### config.mk
export PLATFORM = asap7
export DESIGN_NAME = interrupt_scheduler
export DESIGN_NICKNAME = d
export VERILOG_FILES = /design/src/rtl/interrupt_scheduler_pkg.sv /design/src/rtl/interrupt_scheduler_prio.sv /design/src/rtl/interrupt_scheduler.sv
export SDC_FILE = /design/constraint.sdc
export NUM_CORES = 1
export LEC_CHECK = 0
export ABC_AREA = 1
export BUFFER_PORTS_ARGS = -buffer_cell BUFx3_ASAP7_75t_R
export CAP_MARGIN = 20
export CORE_MARGIN = 1.2
export CORE_UTILIZATION = 29
export CORNER = BC
export DETAILED_ROUTE_END_ITERATION = 10
export SYNTH_ARGS = -nofsm -noshare
export SYNTH_HDL_FRONTEND = slang
export SYNTH_HIERARCHICAL = 1
export SYNTH_MINIMUM_KEEP_SIZE = 0
export SYNTH_SLANG_ARGS = --single-unit
### constraint.sdc
# times in ps, capacitances in fF
create_clock -name clk_in -period 250 [get_ports clk_in]
set_clock_uncertainty 5 [all_clocks]
set_input_delay 37.5 -clock clk_in [delete_from_list [all_inputs] [get_ports clk_in]]
set_output_delay 37.5 -clock clk_in [all_outputs]
set_load 5 [all_outputs]
### src/rtl/interrupt_scheduler_pkg.sv
// Shared definitions for the prioritised interrupt scheduler:
// cause codes, source indices, FSM states and cause-to-source mapping.
package interrupt_scheduler_pkg;

    localparam int NUM_SRC = 8;

    localparam int SRC_TMR  = 0;
    localparam int SRC_BTN0 = 1;
    localparam int SRC_SW0  = 5;

    localparam logic [3:0] CAUSE_TMR  = 4'hD;
    localparam logic [3:0] CAUSE_BTN0 = 4'h4;
    localparam logic [3:0] CAUSE_BTN1 = 4'h5;
    localparam logic [3:0] CAUSE_BTN2 = 4'h6;
    localparam logic [3:0] CAUSE_BTN3 = 4'h7;
    localparam logic [3:0] CAUSE_SW0  = 4'h8;
    localparam logic [3:0] CAUSE_SW1  = 4'h9;
    localparam logic [3:0] CAUSE_SW2  = 4'hA;

    typedef enum logic [1:0] {
        ST_IDLE    = 2'd0,
        ST_REQ     = 2'd1,
        ST_SERVICE = 2'd2
    } irq_state_e;

    // One-hot pending-bit position owned by a given cause code.
    function automatic logic [NUM_SRC-1:0] cause_to_bit(input logic [3:0] cause);
        logic [NUM_SRC-1:0] b;
        b = '0;
        case (cause)
            CAUSE_TMR:  b[SRC_TMR]    = 1'b1;
            CAUSE_BTN0: b[SRC_BTN0]   = 1'b1;
            CAUSE_BTN1: b[SRC_BTN0+1] = 1'b1;
            CAUSE_BTN2: b[SRC_BTN0+2] = 1'b1;
            CAUSE_BTN3: b[SRC_BTN0+3] = 1'b1;
            CAUSE_SW0:  b[SRC_SW0]    = 1'b1;
            CAUSE_SW1:  b[SRC_SW0+1]  = 1'b1;
            CAUSE_SW2:  b[SRC_SW0+2]  = 1'b1;
            default:    b = '0;
        endcase
        return b;
    endfunction

endpackage

### src/rtl/interrupt_scheduler_prio.sv
// Fixed-priority encoder: eligible vector -> {any, winning cause}.
// Bit 0 (timer) is highest, then buttons 0..3, then switches 0..2.
module irq_priority_encoder
    import interrupt_scheduler_pkg::*;
(
    input  logic [NUM_SRC-1:0] eligible_i,
    output logic               any_o,
    output logic [3:0]         cause_o
);

    always_comb begin
        any_o   = |eligible_i;
        cause_o = 4'h0;
        priority case (1'b1)
            eligible_i[0]: cause_o = CAUSE_TMR;
            eligible_i[1]: cause_o = CAUSE_BTN0;
            eligible_i[2]: cause_o = CAUSE_BTN1;
            eligible_i[3]: cause_o = CAUSE_BTN2;
            eligible_i[4]: cause_o = CAUSE_BTN3;
            eligible_i[5]: cause_o = CAUSE_SW0;
            eligible_i[6]: cause_o = CAUSE_SW1;
            eligible_i[7]: cause_o = CAUSE_SW2;
            default:       cause_o = 4'h0;
        endcase
    end

endmodule

### src/rtl/interrupt_scheduler.sv
// Edge-captured, masked, prioritised interrupt dispatch to the core
// with a valid/ack request and an mret-terminated service window.
module interrupt_scheduler
    import interrupt_scheduler_pkg::*;
#(
    parameter logic [63:0] VECTOR_BASE  = 64'h100,
    parameter int          VECTOR_SHIFT = 4
) (
    input  logic        clk_in,
    input  logic        reset_in,
    input  logic        global_ie_in,
    input  logic        csr_mtie_in,
    input  logic        csr_meie_in,
    input  logic [3:0]  csr_mbutton_ctrl_in,
    input  logic [2:0]  csr_mswitch_ctrl_in,
    input  logic        timer_trigger_in,
    input  logic [3:0]  external_button,
    input  logic [2:0]  external_switch,
    input  logic        irq_ack_in,
    input  logic        irq_done_in,
    output logic        irq_valid_out,
    output logic [3:0]  irq_cause_out,
    output logic [63:0] irq_pc_out,
    output logic        in_service_out,
    output logic [7:0]  pending_out,
    output logic        lost_irq_out
);

    irq_state_e         state_q;
    logic [NUM_SRC-1:0] prev_q;
    logic [NUM_SRC-1:0] pending_q, pending_d;
    logic [3:0]         cause_q;
    logic [63:0]        pc_q;
    logic               valid_q;
    logic               in_service_q;
    logic               lost_q, lost_d;

    logic [NUM_SRC-1:0] raw;
    logic [NUM_SRC-1:0] enable;
    logic [NUM_SRC-1:0] rise;
    logic [NUM_SRC-1:0] capture;
    logic [NUM_SRC-1:0] clear;
    logic [NUM_SRC-1:0] eligible;
    logic               win_any;
    logic [3:0]         win_cause;
    logic [63:0]        win_pc;
    logic               take_ack;

    assign raw    = {external_switch, external_button, timer_trigger_in};
    assign enable = {csr_mswitch_ctrl_in & {3{csr_meie_in}},
                     csr_mbutton_ctrl_in & {4{csr_meie_in}},
                     csr_mtie_in};

    assign rise     = raw & ~prev_q;
    assign capture  = rise & enable;
    assign eligible = pending_q & enable;
    assign take_ack = (state_q == ST_REQ) && irq_ack_in;
    assign clear    = take_ack ? cause_to_bit(cause_q) : '0;

    // A new edge landing on the bit being acked wins and is not "lost".
    always_comb begin
        pending_d = (pending_q & ~clear) | capture;
        lost_d    = |(capture & pending_q & ~clear);
    end

    irq_priority_encoder u_prio (
        .eligible_i (eligible),
        .any_o      (win_any),
        .cause_o    (win_cause)
    );

    assign win_pc = VECTOR_BASE + (64'(win_cause) << VECTOR_SHIFT);

    always_ff @(posedge clk_in) begin
        if (reset_in) begin
            prev_q    <= '0;
            pending_q <= '0;
            lost_q    <= 1'b0;
        end else begin
            prev_q    <= raw;
            pending_q <= pending_d;
            lost_q    <= lost_d;
        end
    end

    always_ff @(posedge clk_in) begin
        if (reset_in) begin
            state_q      <= ST_IDLE;
            cause_q      <= 4'h0;
            pc_q         <= 64'h0;
            valid_q      <= 1'b0;
            in_service_q <= 1'b0;
        end else begin
            case (state_q)
                ST_IDLE: begin
                    if (global_ie_in && win_any) begin
                        state_q <= ST_REQ;
                        cause_q <= win_cause;
                        pc_q    <= win_pc;
                        valid_q <= 1'b1;
                    end
                end
                // Request is held until ack regardless of MIE or mask changes.
                ST_REQ: begin
                    if (irq_ack_in) begin
                        state_q      <= ST_SERVICE;
                        valid_q      <= 1'b0;
                        in_service_q <= 1'b1;
                    end
                end
                ST_SERVICE: begin
                    if (irq_done_in) begin
                        state_q      <= ST_IDLE;
                        in_service_q <= 1'b0;
                    end
                end
                default: begin
                    state_q      <= ST_IDLE;
                    valid_q      <= 1'b0;
                    in_service_q <= 1'b0;
                end
            endcase
        end
    end

    assign irq_valid_out  = valid_q;
    assign irq_cause_out  = cause_q;
    assign irq_pc_out     = pc_q;
    assign in_service_out = in_service_q;
    assign pending_out    = pending_q;
    assign lost_irq_out   = lost_q;

endmodule
### Word-level counts from Yosys, hierarchy flattened

Cells that the tools add are included.

* register bits: 89
* bits of input ports: 22
* logic and storage cells: 71

* add/sub/neg operators: 1
* equality and inequality tests: 13
* mux-type cells: 27
* bitwise gates (word level): 13
* reduce and logical (&&, ||, !) cells: 9

Operators with widths (number)
* $and 8x8->8: 6
* $mux 4: 8
* $eq 4x3->1 const B: 4
* $eq 4x4->1 const B: 4
* $not 8->8: 2
* $reduce_or 8->1: 2
* $mux 1: 12
* $add 9x8->10 const A: 1
* $reduce_and 3->1: 3
* $mux 8: 1
* $or 8x8->8: 1
* $mux 2: 3
* $ne 2x2->1 const B: 3
* $pmux 1 s3: 2
* $pmux 2 s3: 1
* $and 4x4->4: 1
* $and 3x3->3: 1
* $eq 2x1->1 const B: 1
* $eq 2x2->1 const B: 1
* $logic_and 1x1->1: 2
* $logic_not 2->1: 1
* $not 1->1: 2
* $reduce_and 2->1: 1

### Longest topological paths before layout

Gate-level depths: netlist of the first run.

* word-level depth: 11
* gate-level depth with buffers: 12
* depth with buffers taken out: 11

### Modules after synthesis

Netlist of the first run, hierarchy kept.

Modules (own cells, without submodules)
* interrupt_scheduler: times used 1, cells an instance 241, area an instance 25.748 um2
* irq_priority_encoder: times used 1, cells an instance 20, area an instance 2.085 um2

### Least setup slack after synthesis of the first run

No wires, ideal clock.

* kind: input-to-reg
* start: input port csr_meie_in
* end: register cause_q[0] (netlist: irq_cause_out[0])
* setup time: 15.1 ps
* arrival: 212.2 ps
* required time: 229.9 ps
* setup slack: 17.7 ps
* stages on the path: 12
* buffers on the path: 1
* cell sequence: BUFx2 NAND2x1 NOR2x1 NOR2x2 NAND3x2 INVx4 NAND2x2 AND2x2 AND2x2 INVx2 OA21x2 OA21x2

* elaborated cells between the ends (all ways): 13

RTL lines
* from (decl): line interrupt_scheduler.sv:13 `input logic csr_meie_in,`
* $and 4x4->4: line interrupt_scheduler.sv:51 `csr_mbutton_ctrl_in & {4{csr_meie_in}},`
* $and 8x8->8: line interrupt_scheduler.sv:56 `assign eligible = pending_q & enable;`
* named net eligible[4]: line interrupt_scheduler.sv:43 `logic [NUM_SRC-1:0] eligible;`
* $reduce_or 8->1: line interrupt_scheduler_prio.sv:12 `any_o = |eligible_i;`
* named net win_any: line interrupt_scheduler.sv:44 `logic win_any;`
* $logic_and 1x1->1: line interrupt_scheduler.sv:96 `if (global_ie_in && win_any) begin`
* $reduce_and 2->1 (no source line)
* to (signal assigned): line interrupt_scheduler.sv:98 `cause_q <= win_cause;`
* to (decl): line interrupt_scheduler.sv:32 `logic [3:0] cause_q;`

The timed path passes the listed nets, and every way through them passes these cells.
A chain may end at the register's enable or synchronous reset.

### Worst setup path in the final report of the first run

* start: register pending_q[0] (netlist: pending_out[0])
* end: register cause_q[0] (netlist: irq_cause_out[0])

* cells in the longest elaborated chain, start to end: 4
* elaborated cells between the ends (all ways): 5

RTL lines
* from (decl): line interrupt_scheduler.sv:31 `logic [NUM_SRC-1:0] pending_q, pending_d;`
* from (signal assigned): line interrupt_scheduler.sv:81 `pending_q <= pending_d;`
* $and 8x8->8: line interrupt_scheduler.sv:56
* named net eligible[0]: line interrupt_scheduler.sv:43
* $reduce_or 8->1: line interrupt_scheduler_prio.sv:12
* named net win_any: line interrupt_scheduler.sv:44
* $logic_and 1x1->1: line interrupt_scheduler.sv:96
* $reduce_and 2->1 (no source line)

The timed path passes the listed nets, and every way through them passes these cells.

==> results.ini, run 1 <==
[sta]
timing.final.crit_share = 0.8234
rsz0062_at_grt = no
slew_viol_final = 0
finalSetupViolCount = 0
hold_viol_final = 0
tightest_slew_ps = 118.2
tns_ps = 0
timing.fmax_mhz = 4858
max-slew-margin-rel = 0.6307
fin_crit_ps = 205.9

[finish]
area_delta_synth_final_pct = 12.89
nNetsFinal = 322
mostFrequentLayoutCells = TIELOx1 (59), BUFx3 (42), NAND2x1 (41)
insertedDiodeCount = 0
fillers = 515
layout_commonest_cell = TIELOx1
drive_above_1_share = 0.3154
utilization = 0.3421

[placement]
hpwlAfterDp_um = 467.2
portBuffers = 41
gp_congestion = 0.5229

[synth]
ys_types = 25
ys_seq_area_frac = 0.2724
yosysWarnings = 33
ys_seq_elements = 26
synth_top_area_cell = DFFHQNx1
avgSynthCellArea_um2 = 0.1066
synth_top_cell_area_share = 0.2724
post_synth_inst_count = 261
netlist_area_um2 = 27.83
yosys-top-cells-area = DFFHQNx1 (27%), BUFx2 (17%), NAND2x1 (13%)

[drt]
wl_per_cell_um = 1.465
finalWirelength_um = 539
drt_iter0_markers = 15
drt-vias-per-instance = 4.921
ant_nets = 0
dr_wl_m4_um = 59
wl_m3_um = 208
drc = 0
vias = 1811
wl_m2_um = 216
dr.pass1.iters = 3

[pwr]
pwr-share-comb = 0.356
power.net_switching_uw = 145.1
switching_share = 0.3914
p_leak_uw = 0.01847
irDropWorstVdd_v = 0.002658
power_frac_seq = 0.472
power.density_nw_per_um2 = 11800
clockPowerShare = 0.172
internal_power_uw = 225.7

[min_path]
hp-class = primary input to register
min_path_cells = 2

[critical_path]
cp-end-kind = register
worst_ep_required_time_ps = 277
crit_type = register to register
rrSetupSlack_ps = 44
worstPathArrival_ps = 233
path_max_fanout = 5
start_kind = register
worst-r2r-cell-count = 11

[cts]
path_clk_slew_ps = 32
htreeDepth = 1
clk_latency_ps = 38
root_buffer = BUFx2
cts_tree = done
cts_resized = 0
cts_max_path_buffers = 2
cts.sinks = 26
cts_made_buffers = 3

[flow_run]
drv_cap = 0

[floorplanning]
core_um2 = 91.85
fp.dieH_um = 12.20
die-area_um2 = 148.7
io_pins = 101
initial_utilization = 0.3030
fp-row-count = 35
die_w_um = 12.20

[global_routing]
grt_overflow_total = 0
grt_max_degree = 25
grt_first_pass_wirelength_um = 853
grt_pass1_vias = 1841
track_usage = 0.04428

[run_status]
status = finished clean

cell usage after synthesis:
cell and n:
TIELOx1 1, AOI21x1 4, BUFx6f 1, INVx8 1
NAND2x2 2, NOR2x2 3, OA21x2 13, INVx1 21
INVx4 1, NAND3x1 2, NOR3x1 8, OAI21x1 3
OA211x2 1, AND3x1 2, NOR2x1 28, AO21x1 9
INVx3 1, NAND3x2 1, INVx5 1, NAND2x1 41
AND2x2 19, DFFHQNx1 26, BUFx2 66, INVx2 5
OR3x1 1
cell families (layout without fill, tap and decap cells):
logic type	after synthesis	count (layout)	synth area share
AOI/OAI and AO/OA	30	30	0.1095
and+or+nand+nor	107	107	0.3803
DFF	26	26	0.2724
buffers and inverters	97	76	0.2362
other	1	59	0.001572
power by group through the flow:
stage / sequential [uW] / clock (uW) / combinational [uW]
finish: 175 / 63.7 / 132
global route: 176 / 69.1 / 138
CTS: 175 / 66.5 / 132
detailed placement: 181 / 0 / 132
global placement: 181 / 0 / 131
floorplan: 180 / 0 / 125
metal layers:
metal | up-vias | global-route usage | share of wire
M1 | 744 | - | -
M2 | 897 | 0.09130 | 0.40
M3 | 118 | 0.07805 | 0.39
M4 | 52 | 0.02634 | 0.11
M5 | 0 | 0.02358 | 0.10
M6 | 0 | 0 | 0
M7 | - | 0 | 0
final timing paths:
| path | to | startpoint |
|---|---|---|
| setup / recovery | irq_cause_out[0]$_SDFFE_PP0P_ | pending_out[0]$_SDFF_PP0_ |
| hold / removal | prev_q[2]$_SDFF_PP0_ | external_button[1] |
| setup reg to reg | irq_cause_out[0]$_SDFFE_PP0P_ | pending_out[0]$_SDFF_PP0_ |
| hold reg to reg | irq_pc_out[8]$_SDFFE_PP0P_ | irq_pc_out[8]$_SDFFE_PP0P_ |
through the flow:
step           area (um2)  worst slack (ps)  hold slack [ps]  total power, uW  instances
6_report            31.42             44.14            3.044            370.8        368
5_1_grt             31.42             35.87           0.6227            383.0        368
4_1_cts             31.42             44.38            1.984            373.8        368
3_5_place_dp        31.13             19.94            40.96            312.5        364
3_3_place_gp        31.13             23.26            41.44            312.1        364
2_1_floorplan       30.37             17.74            27.23            305.5        319
cell type report:
class,count,area [um2],share of cell area
multi-input combinational,137,13.63,0.4339
sequential,26,7.582,0.2413
timing repair buffer,43,3.747,0.1193
tie,59,2.581,0.08213
tap,70,2.041,0.06497
inverter,30,1.618,0.05151
clock buffer,3,0.2187,0.006961
worst max-delay path: stages, from the launching register on:
cell and delay [ps]:
DFFHQNx1 46, INVx1 13, AND2x2 23, NOR2x2 15
NAND3x2 13, INVx4 7, NAND2x2 5, AND2x2 13
AND2x2 15, INVx2 10, OA21x2 18, OA21x2 16
repair_timing:
item | CTS | global route
setup buffers | 0 | 0
hold buffers | 1 | 0
hold endpoints to repair | 2 | 0
state kept, by name (all words and copies together) (netlist names):
register,flops
pending_out,8
prev_q,8
irq_cause_out,3
irq_pc_out,2
state_q,2
in_service_out,1
irq_valid_out,1
lost_irq_out,1
(Power assumes the default switching activity.)
==> run 2: changes to the inputs <==
--- a/config.mk
+++ b/config.mk
@@ -5,7 +5,7 @@
 export SDC_FILE = /design/constraint.sdc
 export NUM_CORES = 1
 export LEC_CHECK = 0
-export ABC_AREA = 1
+export ABC_AREA = 0
 export BUFFER_PORTS_ARGS = -buffer_cell BUFx3_ASAP7_75t_R
 export CAP_MARGIN = 20
 export CORE_MARGIN = 1.2
==> constraint.sdc (replaced) <==
# times in ps, capacitances in fF
create_clock -name clk_in -period 210 [get_ports clk_in]
set_clock_uncertainty 5 [all_clocks]
set_input_delay 31.5 -clock clk_in [delete_from_list [all_inputs] [get_ports clk_in]]
set_output_delay 31.5 -clock clk_in [all_outputs]
set_load 5 [all_outputs]
==> results.ini, run 2 <==
[pwr]
p_leak_uw = 0.01829  ; -0.98%
power.density_nw_per_um2 = 15300  ; +30%
irDropWorstVdd_v = 0.003143  ; +18%

[synth]
synth_most_common_cell = BUFx2
netlist_area_um2 = 22.95  ; -18%
post_synth_inst_count = 211  ; -19%
synthTopCellsByCount = BUFx2 (66), DFFHQNx1 (26), INVx1 (21)
ys_seq_area_frac = 0.3304  ; +0.05797
synth_top_cell_area_share = 0.3304  ; +0.05797
avgSynthCellArea_um2 = 0.1088  ; +2.0%
synth_top_area_cell = DFFHQNx1
synth_flop_cell = DFFHQNx1
async_reset_ff_frac = 0  ; unchanged
ys_types = 28  ; +12%
yosys-top-cells-area = DFFHQNx1 (33%), BUFx2 (21%), OA21x2 (6.2%)
yosysWarnings = 33  ; unchanged
ys_seq_elements = 26  ; unchanged

[run_status]
status = finished clean

[placement]
portBuffers = 41  ; unchanged
dp_cells = 320  ; -12%
hpwlAfterDp_um = 445.7  ; -4.6%
place_ws_ps = 3.088  ; -16.85 ps
gp_congestion = 0.5482  ; +4.8%

[cts]
htreeDepth = 1  ; unchanged
clk_latency_ps = 37  ; about the same
cts_resized = 0  ; unchanged
cts.sinks = 26  ; unchanged
path_clk_slew_ps = 32  ; about the same
cts_made_buffers = 3  ; unchanged
cts_max_path_buffers = 2  ; unchanged
cts_tree = done
root_buffer = BUFx2

[critical_path]
worstPathArrival_ps = 234  ; +2 ps
crit_type = register to register
cp-end-kind = register
rrSetupSlack_ps = 8  ; -36 ps
start_kind = register
critPathCapture = irq_cause_out[2]$_SDFFE_PP0P_
regToRegEndpoint = irq_cause_out[2]$_SDFFE_PP0P_
worst-r2r-cell-count = 8  ; -3
cp-startpoint = pending_out[0]$_SDFF_PP0_
path_max_fanout = 7  ; +2
worst_ep_required_time_ps = 242  ; -35 ps
rr_startpoint = pending_out[0]$_SDFF_PP0_

[finish]
nNetsFinal = 292  ; -9.3%
utilization = 0.3710  ; +0.02891
area_delta_synth_final_pct = 22.93
regArea_um2 = 7.582  ; unchanged
final_cells = 332  ; -9.8%
layout_commonest_cell = TIELOx1
multi_input_area_um2 = 9.302  ; -32%
drive_above_1_share = 0.4664  ; +0.1510
insertedDiodeCount = 0  ; unchanged
fillers = 406  ; -21%
mostFrequentLayoutCells = TIELOx1 (59), BUFx3 (53), DFFHQNx1 (26)

[drt]
drc = 0  ; unchanged
wl_m3_um = 201  ; -3.4%
drt_iter0_markers = 23  ; +8
dr_wl_m4_um = 64  ; +8.5%
wl_m2_um = 189  ; -13%
wl_per_cell_um = 1.554  ; +6.1%
vias = 1749  ; -3.4%
dr.pass1.iters = 4  ; +1
ant_nets = 0  ; unchanged
drt-vias-per-instance = 5.268  ; +7.0%
finalWirelength_um = 516  ; -4.3%
routed.top_layer = M5

[sta]
slew_viol_final = 0  ; unchanged
finalWorstSetupSlack_ps = 7.766  ; -36.38 ps
hold_viol_final = 0  ; unchanged
rsz0062_at_grt = no
finalSetupViolCount = 0  ; unchanged
max-slew-margin-rel = 0.7518  ; +0.1211
timing.fmax_mhz = 4945  ; +1.8%
tightest_slew_ps = 79.42  ; -38.76 ps
fin_crit_ps = 202.2  ; -3.621 ps
timing.final.crit_share = 0.9630  ; +0.1396

[floorplanning]
fp.dieH_um = 11.30  ; -7.4%
die_w_um = 11.30  ; -7.4%
fp-row-count = 32  ; -8.6%
core_um2 = 76.05  ; -17%
die-area_um2 = 127.6  ; -14%
io_pins = 101  ; unchanged
initial_utilization = 0.3018  ; -0.001248

[global_routing]
grt_first_pass_wirelength_um = 759  ; -11%
grt_overflow_total = 0  ; unchanged
grt_max_degree = 17  ; -32%
grt_pass1_vias = 1728  ; -6.1%
track_usage = 0.04704  ; +0.002759

[flow_run]
drv_cap = 0  ; unchanged

[min_path]
min_path_cells = 3  ; +1
hp-class = primary input to register

-- run 2: changes by cell type after synthesis, moves of 8 or more --
cell	delta
AND4x1	+8
NOR3x1	-8
NAND2x1	-39
NOR2x1	-25
OA211x2	+8
-- run 2: worst max-delay path: stages, from the launching register on --
cell and delay, ps:
DFFHQNx1 43, INVx2 7, AND2x4 15, OR3x2 26, OR3x2 26, OR2x2 17
AND4x2 20, OR2x2 19, OA211x2 24
-- run 2: power by group --
group | switching (uW) | internal (uW) | leakage, uW
Clock | 55.7 | 19.7 | 0.000130
Sequential | 6.07 | 199 | 0.00422
Combinational | 94.7 | 56.7 | 0.0139
-- run 2: repair_timing --
| action | CTS | global route |
|---|---|---|
| setup buffers | 0 | 0 |
| hold buffers | 9 | 0 |
| endpoints found under the hold margin | 9 | 0 |
-- run 2: logic make-up (layout without fill, tap and decap cells) --
| group | count (synthesis) | in the layout | share of synthesized area |
|---|---|---|---|
| compound gates | 37 | 37 | 0.1747 |
| buf+inv | 92 | 91 | 0.2656 |
| simple gates | 55 | 55 | 0.2274 |
| other cells | 1 | 59 | 0.001906 |
| flops | 26 | 26 | 0.3304 |
-- run 2: layout make-up --
cell class,count,share of cell area
Inverter,25,0.04341
Clock buffer,3,0.007752
Timing Repair Buffer,63,0.1928
Tie cell,59,0.09147
Multi-Input combinational cell,92,0.3297
Sequential cell,26,0.2687
Tap cell,64,0.06615
-- run 2: worst min-delay path by stage --
stage,from,endpoint,slack [ps]
after floorplan,reset_in,state_q[0]$_SDFFE_PP0P_,21
after global placement,reset_in,state_q[0]$_SDFFE_PP0P_,33
after detailed placement,reset_in,state_q[0]$_SDFFE_PP0P_,33
after CTS,reset_in,state_q[0]$_SDFFE_PP0P_,2
after global routing,reset_in,state_q[0]$_SDFFE_PP0P_,2
final,reset_in,state_q[0]$_SDFFE_PP0P_,2
-- run 2: through the flow --
stage	hold WS, ps	TNS, ps	area (um2)	total power [uW]
final	2.036	0	28.21	431.6
after global routing	1.916	0	28.21	445.1
after CTS	2.043	0	28.21	432.4
after detailed placement	33.19	0	27.34	358.7
after global placement	33.20	0	27.34	358.4
after floorplan	21.23	-5.521	25.62	346.2
-- run 2: metal layers --
| layer | vias up | global-route usage |
|---|---|---|
| M1 | 694 | - |
| M2 | 857 | 0.09200 |
| M3 | 137 | 0.08260 |
| M4 | 61 | 0.02922 |
| M5 | 0 | 0.02927 |
| M6 | 0 | 0 |
| M7 | - | 0 |
==> run 3: changes to the inputs <==
--- a/config.mk
+++ b/config.mk
@@ -6,7 +6,7 @@
 export NUM_CORES = 1
 export LEC_CHECK = 0
 export ABC_AREA = 0
-export BUFFER_PORTS_ARGS = -buffer_cell BUFx3_ASAP7_75t_R
+export BUFFER_PORTS_ARGS = -buffer_cell BUFx4_ASAP7_75t_R
 export CAP_MARGIN = 20
 export CORE_MARGIN = 1.2
 export CORE_UTILIZATION = 29
==> results.ini, run 3 (synthesis results as in run 2) <==
[run_status]
status = finished clean

[cts]
cts_made_buffers = 3  ; unchanged
cts_max_path_buffers = 2  ; unchanged
clk_latency_ps = 39  ; about the same
hold_buffers = 1  ; -8
cts_setup_buffers = 0  ; unchanged
htreeDepth = 1  ; unchanged
path_clk_slew_ps = 35  ; +3 ps
cts_tree = done
root_buffer = BUFx2
cts_resized = 0  ; unchanged
cts.sinks = 26  ; unchanged

[sta]
hold_viol_final = 0  ; unchanged
timing.final.crit_share = 0.9603  ; -0.002696
slew_viol_final = 0  ; unchanged
whs_ps = 2.981  ; +0.9448 ps
max-slew-margin-rel = 0.8614  ; +0.1096
tightest_slew_ps = 44.35  ; -35.07 ps
rsz0062_at_grt = no
finalSetupViolCount = 0  ; unchanged
fin_crit_ps = 201.7  ; -0.5663 ps
timing.fmax_mhz = 4959  ; +0.28%

[global_routing]
grt_first_pass_wirelength_um = 754  ; -0.66%
track_usage = 0.04655  ; -0.0004901
grt_pass1_vias = 1731  ; +0.17%
grt_max_degree = 19  ; +2
grt_overflow_total = 0  ; unchanged

[finish]
drive_above_1_share = 0.4563  ; -0.01014
final_area_um2 = 28.52  ; +1.1%
layout_commonest_cell = TIELOx1
insertedDiodeCount = 0  ; unchanged
area_delta_synth_final_pct = 24.27
mostFrequentLayoutCells = TIELOx1 (59), BUFx4 (41), DFFHQNx1 (26)
nNetsFinal = 286  ; -2.1%

[floorplanning]
core_um2 = 76.05  ; unchanged
fp.dieH_um = 11.30  ; unchanged
die-area_um2 = 127.6  ; unchanged
initial_utilization = 0.3018  ; unchanged
fp-row-count = 32  ; unchanged
io_pins = 101  ; unchanged
die_w_um = 11.30  ; unchanged

[flow_run]
drv_cap = 0  ; unchanged

[drt]
drt-vias-per-instance = 5.239  ; -0.56%
ant_nets = 0  ; unchanged
wl_m3_um = 197  ; -2.0%
wl_m2_um = 172  ; -9.0%
drc = 0  ; unchanged
dr.pass1.iters = 4  ; unchanged
dr_wl_m4_um = 77  ; +20%
wl_per_cell_um = 1.557  ; +0.15%
drt_iter0_markers = 34  ; +48%
finalWirelength_um = 509  ; -1.4%
vias = 1713  ; -2.1%

[critical_path]
worstPathArrival_ps = 235  ; about the same
worst_ep_required_time_ps = 243  ; about the same
path_max_fanout = 6  ; -1
cp-end-kind = register
worst-r2r-cell-count = 8  ; unchanged
crit_type = register to register
start_kind = register

[pwr]
finalPower_uw = 447.2  ; +3.6%
power.density_nw_per_um2 = 15680  ; +2.5%
p_leak_uw = 0.01848  ; +1.0%
irDropWorstVdd_v = 0.004052  ; +29%

[placement]
placed_cell_area_um2 = 28.11  ; +2.8%
gp_congestion = 0.5384  ; -1.8%
hpwlAfterDp_um = 438.7  ; -1.6%
portBuffers = 41  ; unchanged

[min_path]
min_path_cells = 2  ; -1
hp-class = primary input to register

run 3: cell count changes in the layout (fill, tap and decap cells not counted), sizes merged:
cell / change
BUF: -5
run 3: final timing paths:
| check | startpoint | to | slack [ps] |
|---|---|---|---|
| hold reg to reg | prev_q[7]$_SDFF_PP0_ | pending_out[7]$_SDFF_PP0_ | 42 |
| hold / removal | external_switch[0] | prev_q[5]$_SDFF_PP0_ | 3 |
| setup reg to reg | pending_out[0]$_SDFF_PP0_ | irq_cause_out[2]$_SDFFE_PP0P_ | 8 |
| setup / recovery | pending_out[0]$_SDFF_PP0_ | irq_cause_out[2]$_SDFFE_PP0P_ | 8 |
run 3: through the flow:
stage | cells | setup TNS (ps) | worst slack, ps | util
after floorplan | 269 | -5.521 | -1.403 | -
after global placement | 322 | 0 | 0.3824 | 0.3696
after detailed placement | 322 | -1.337 | -0.5374 | 0.3696
after CTS | 327 | 0 | 7.828 | 0.3750
after global routing | 327 | 0 | 3.464 | 0.3750
final | 327 | 0 | 8.332 | 0.3750
run 3: cell type report:
class,count,area (um2)
multi-input cells,92,9.302
tie cells,59,2.581
well taps,64,1.866
inverters,25,1.225
clock buffers,4,0.3353
flip-flops and latches,26,7.582
repair buffers,57,5.628
fillers,410,47.53
run 3: per-layer routing:
| metal | part of all wire | track usage | up-vias |
|---|---|---|---|
| M1 | - | - | 683 |
| M2 | 0.34 | 0.09044 | 828 |
| M3 | 0.39 | 0.07842 | 143 |
| M4 | 0.15 | 0.03051 | 59 |
| M5 | 0.12 | 0.03260 | 0 |
| M6 | 0 | 0 | 0 |
| M7 | 0 | 0 | - |
run 3: critical path, cell delays in order, from the launching register on:
cell and delay (ps):
DFFHQNx1 43, INVx2 9, AND2x4 16, OR3x2 25
OR3x2 25, OR2x2 17, AND4x2 19, OR2x2 18
OA211x2 24
run 3: power breakdown:
part | internal, uW | switching (uW) | leakage, uW
registers | 199 | 5.93 | 0.00422
logic | 59.3 | 93.8 | 0.0140
clock network | 31.1 | 58.4 | 0.000217
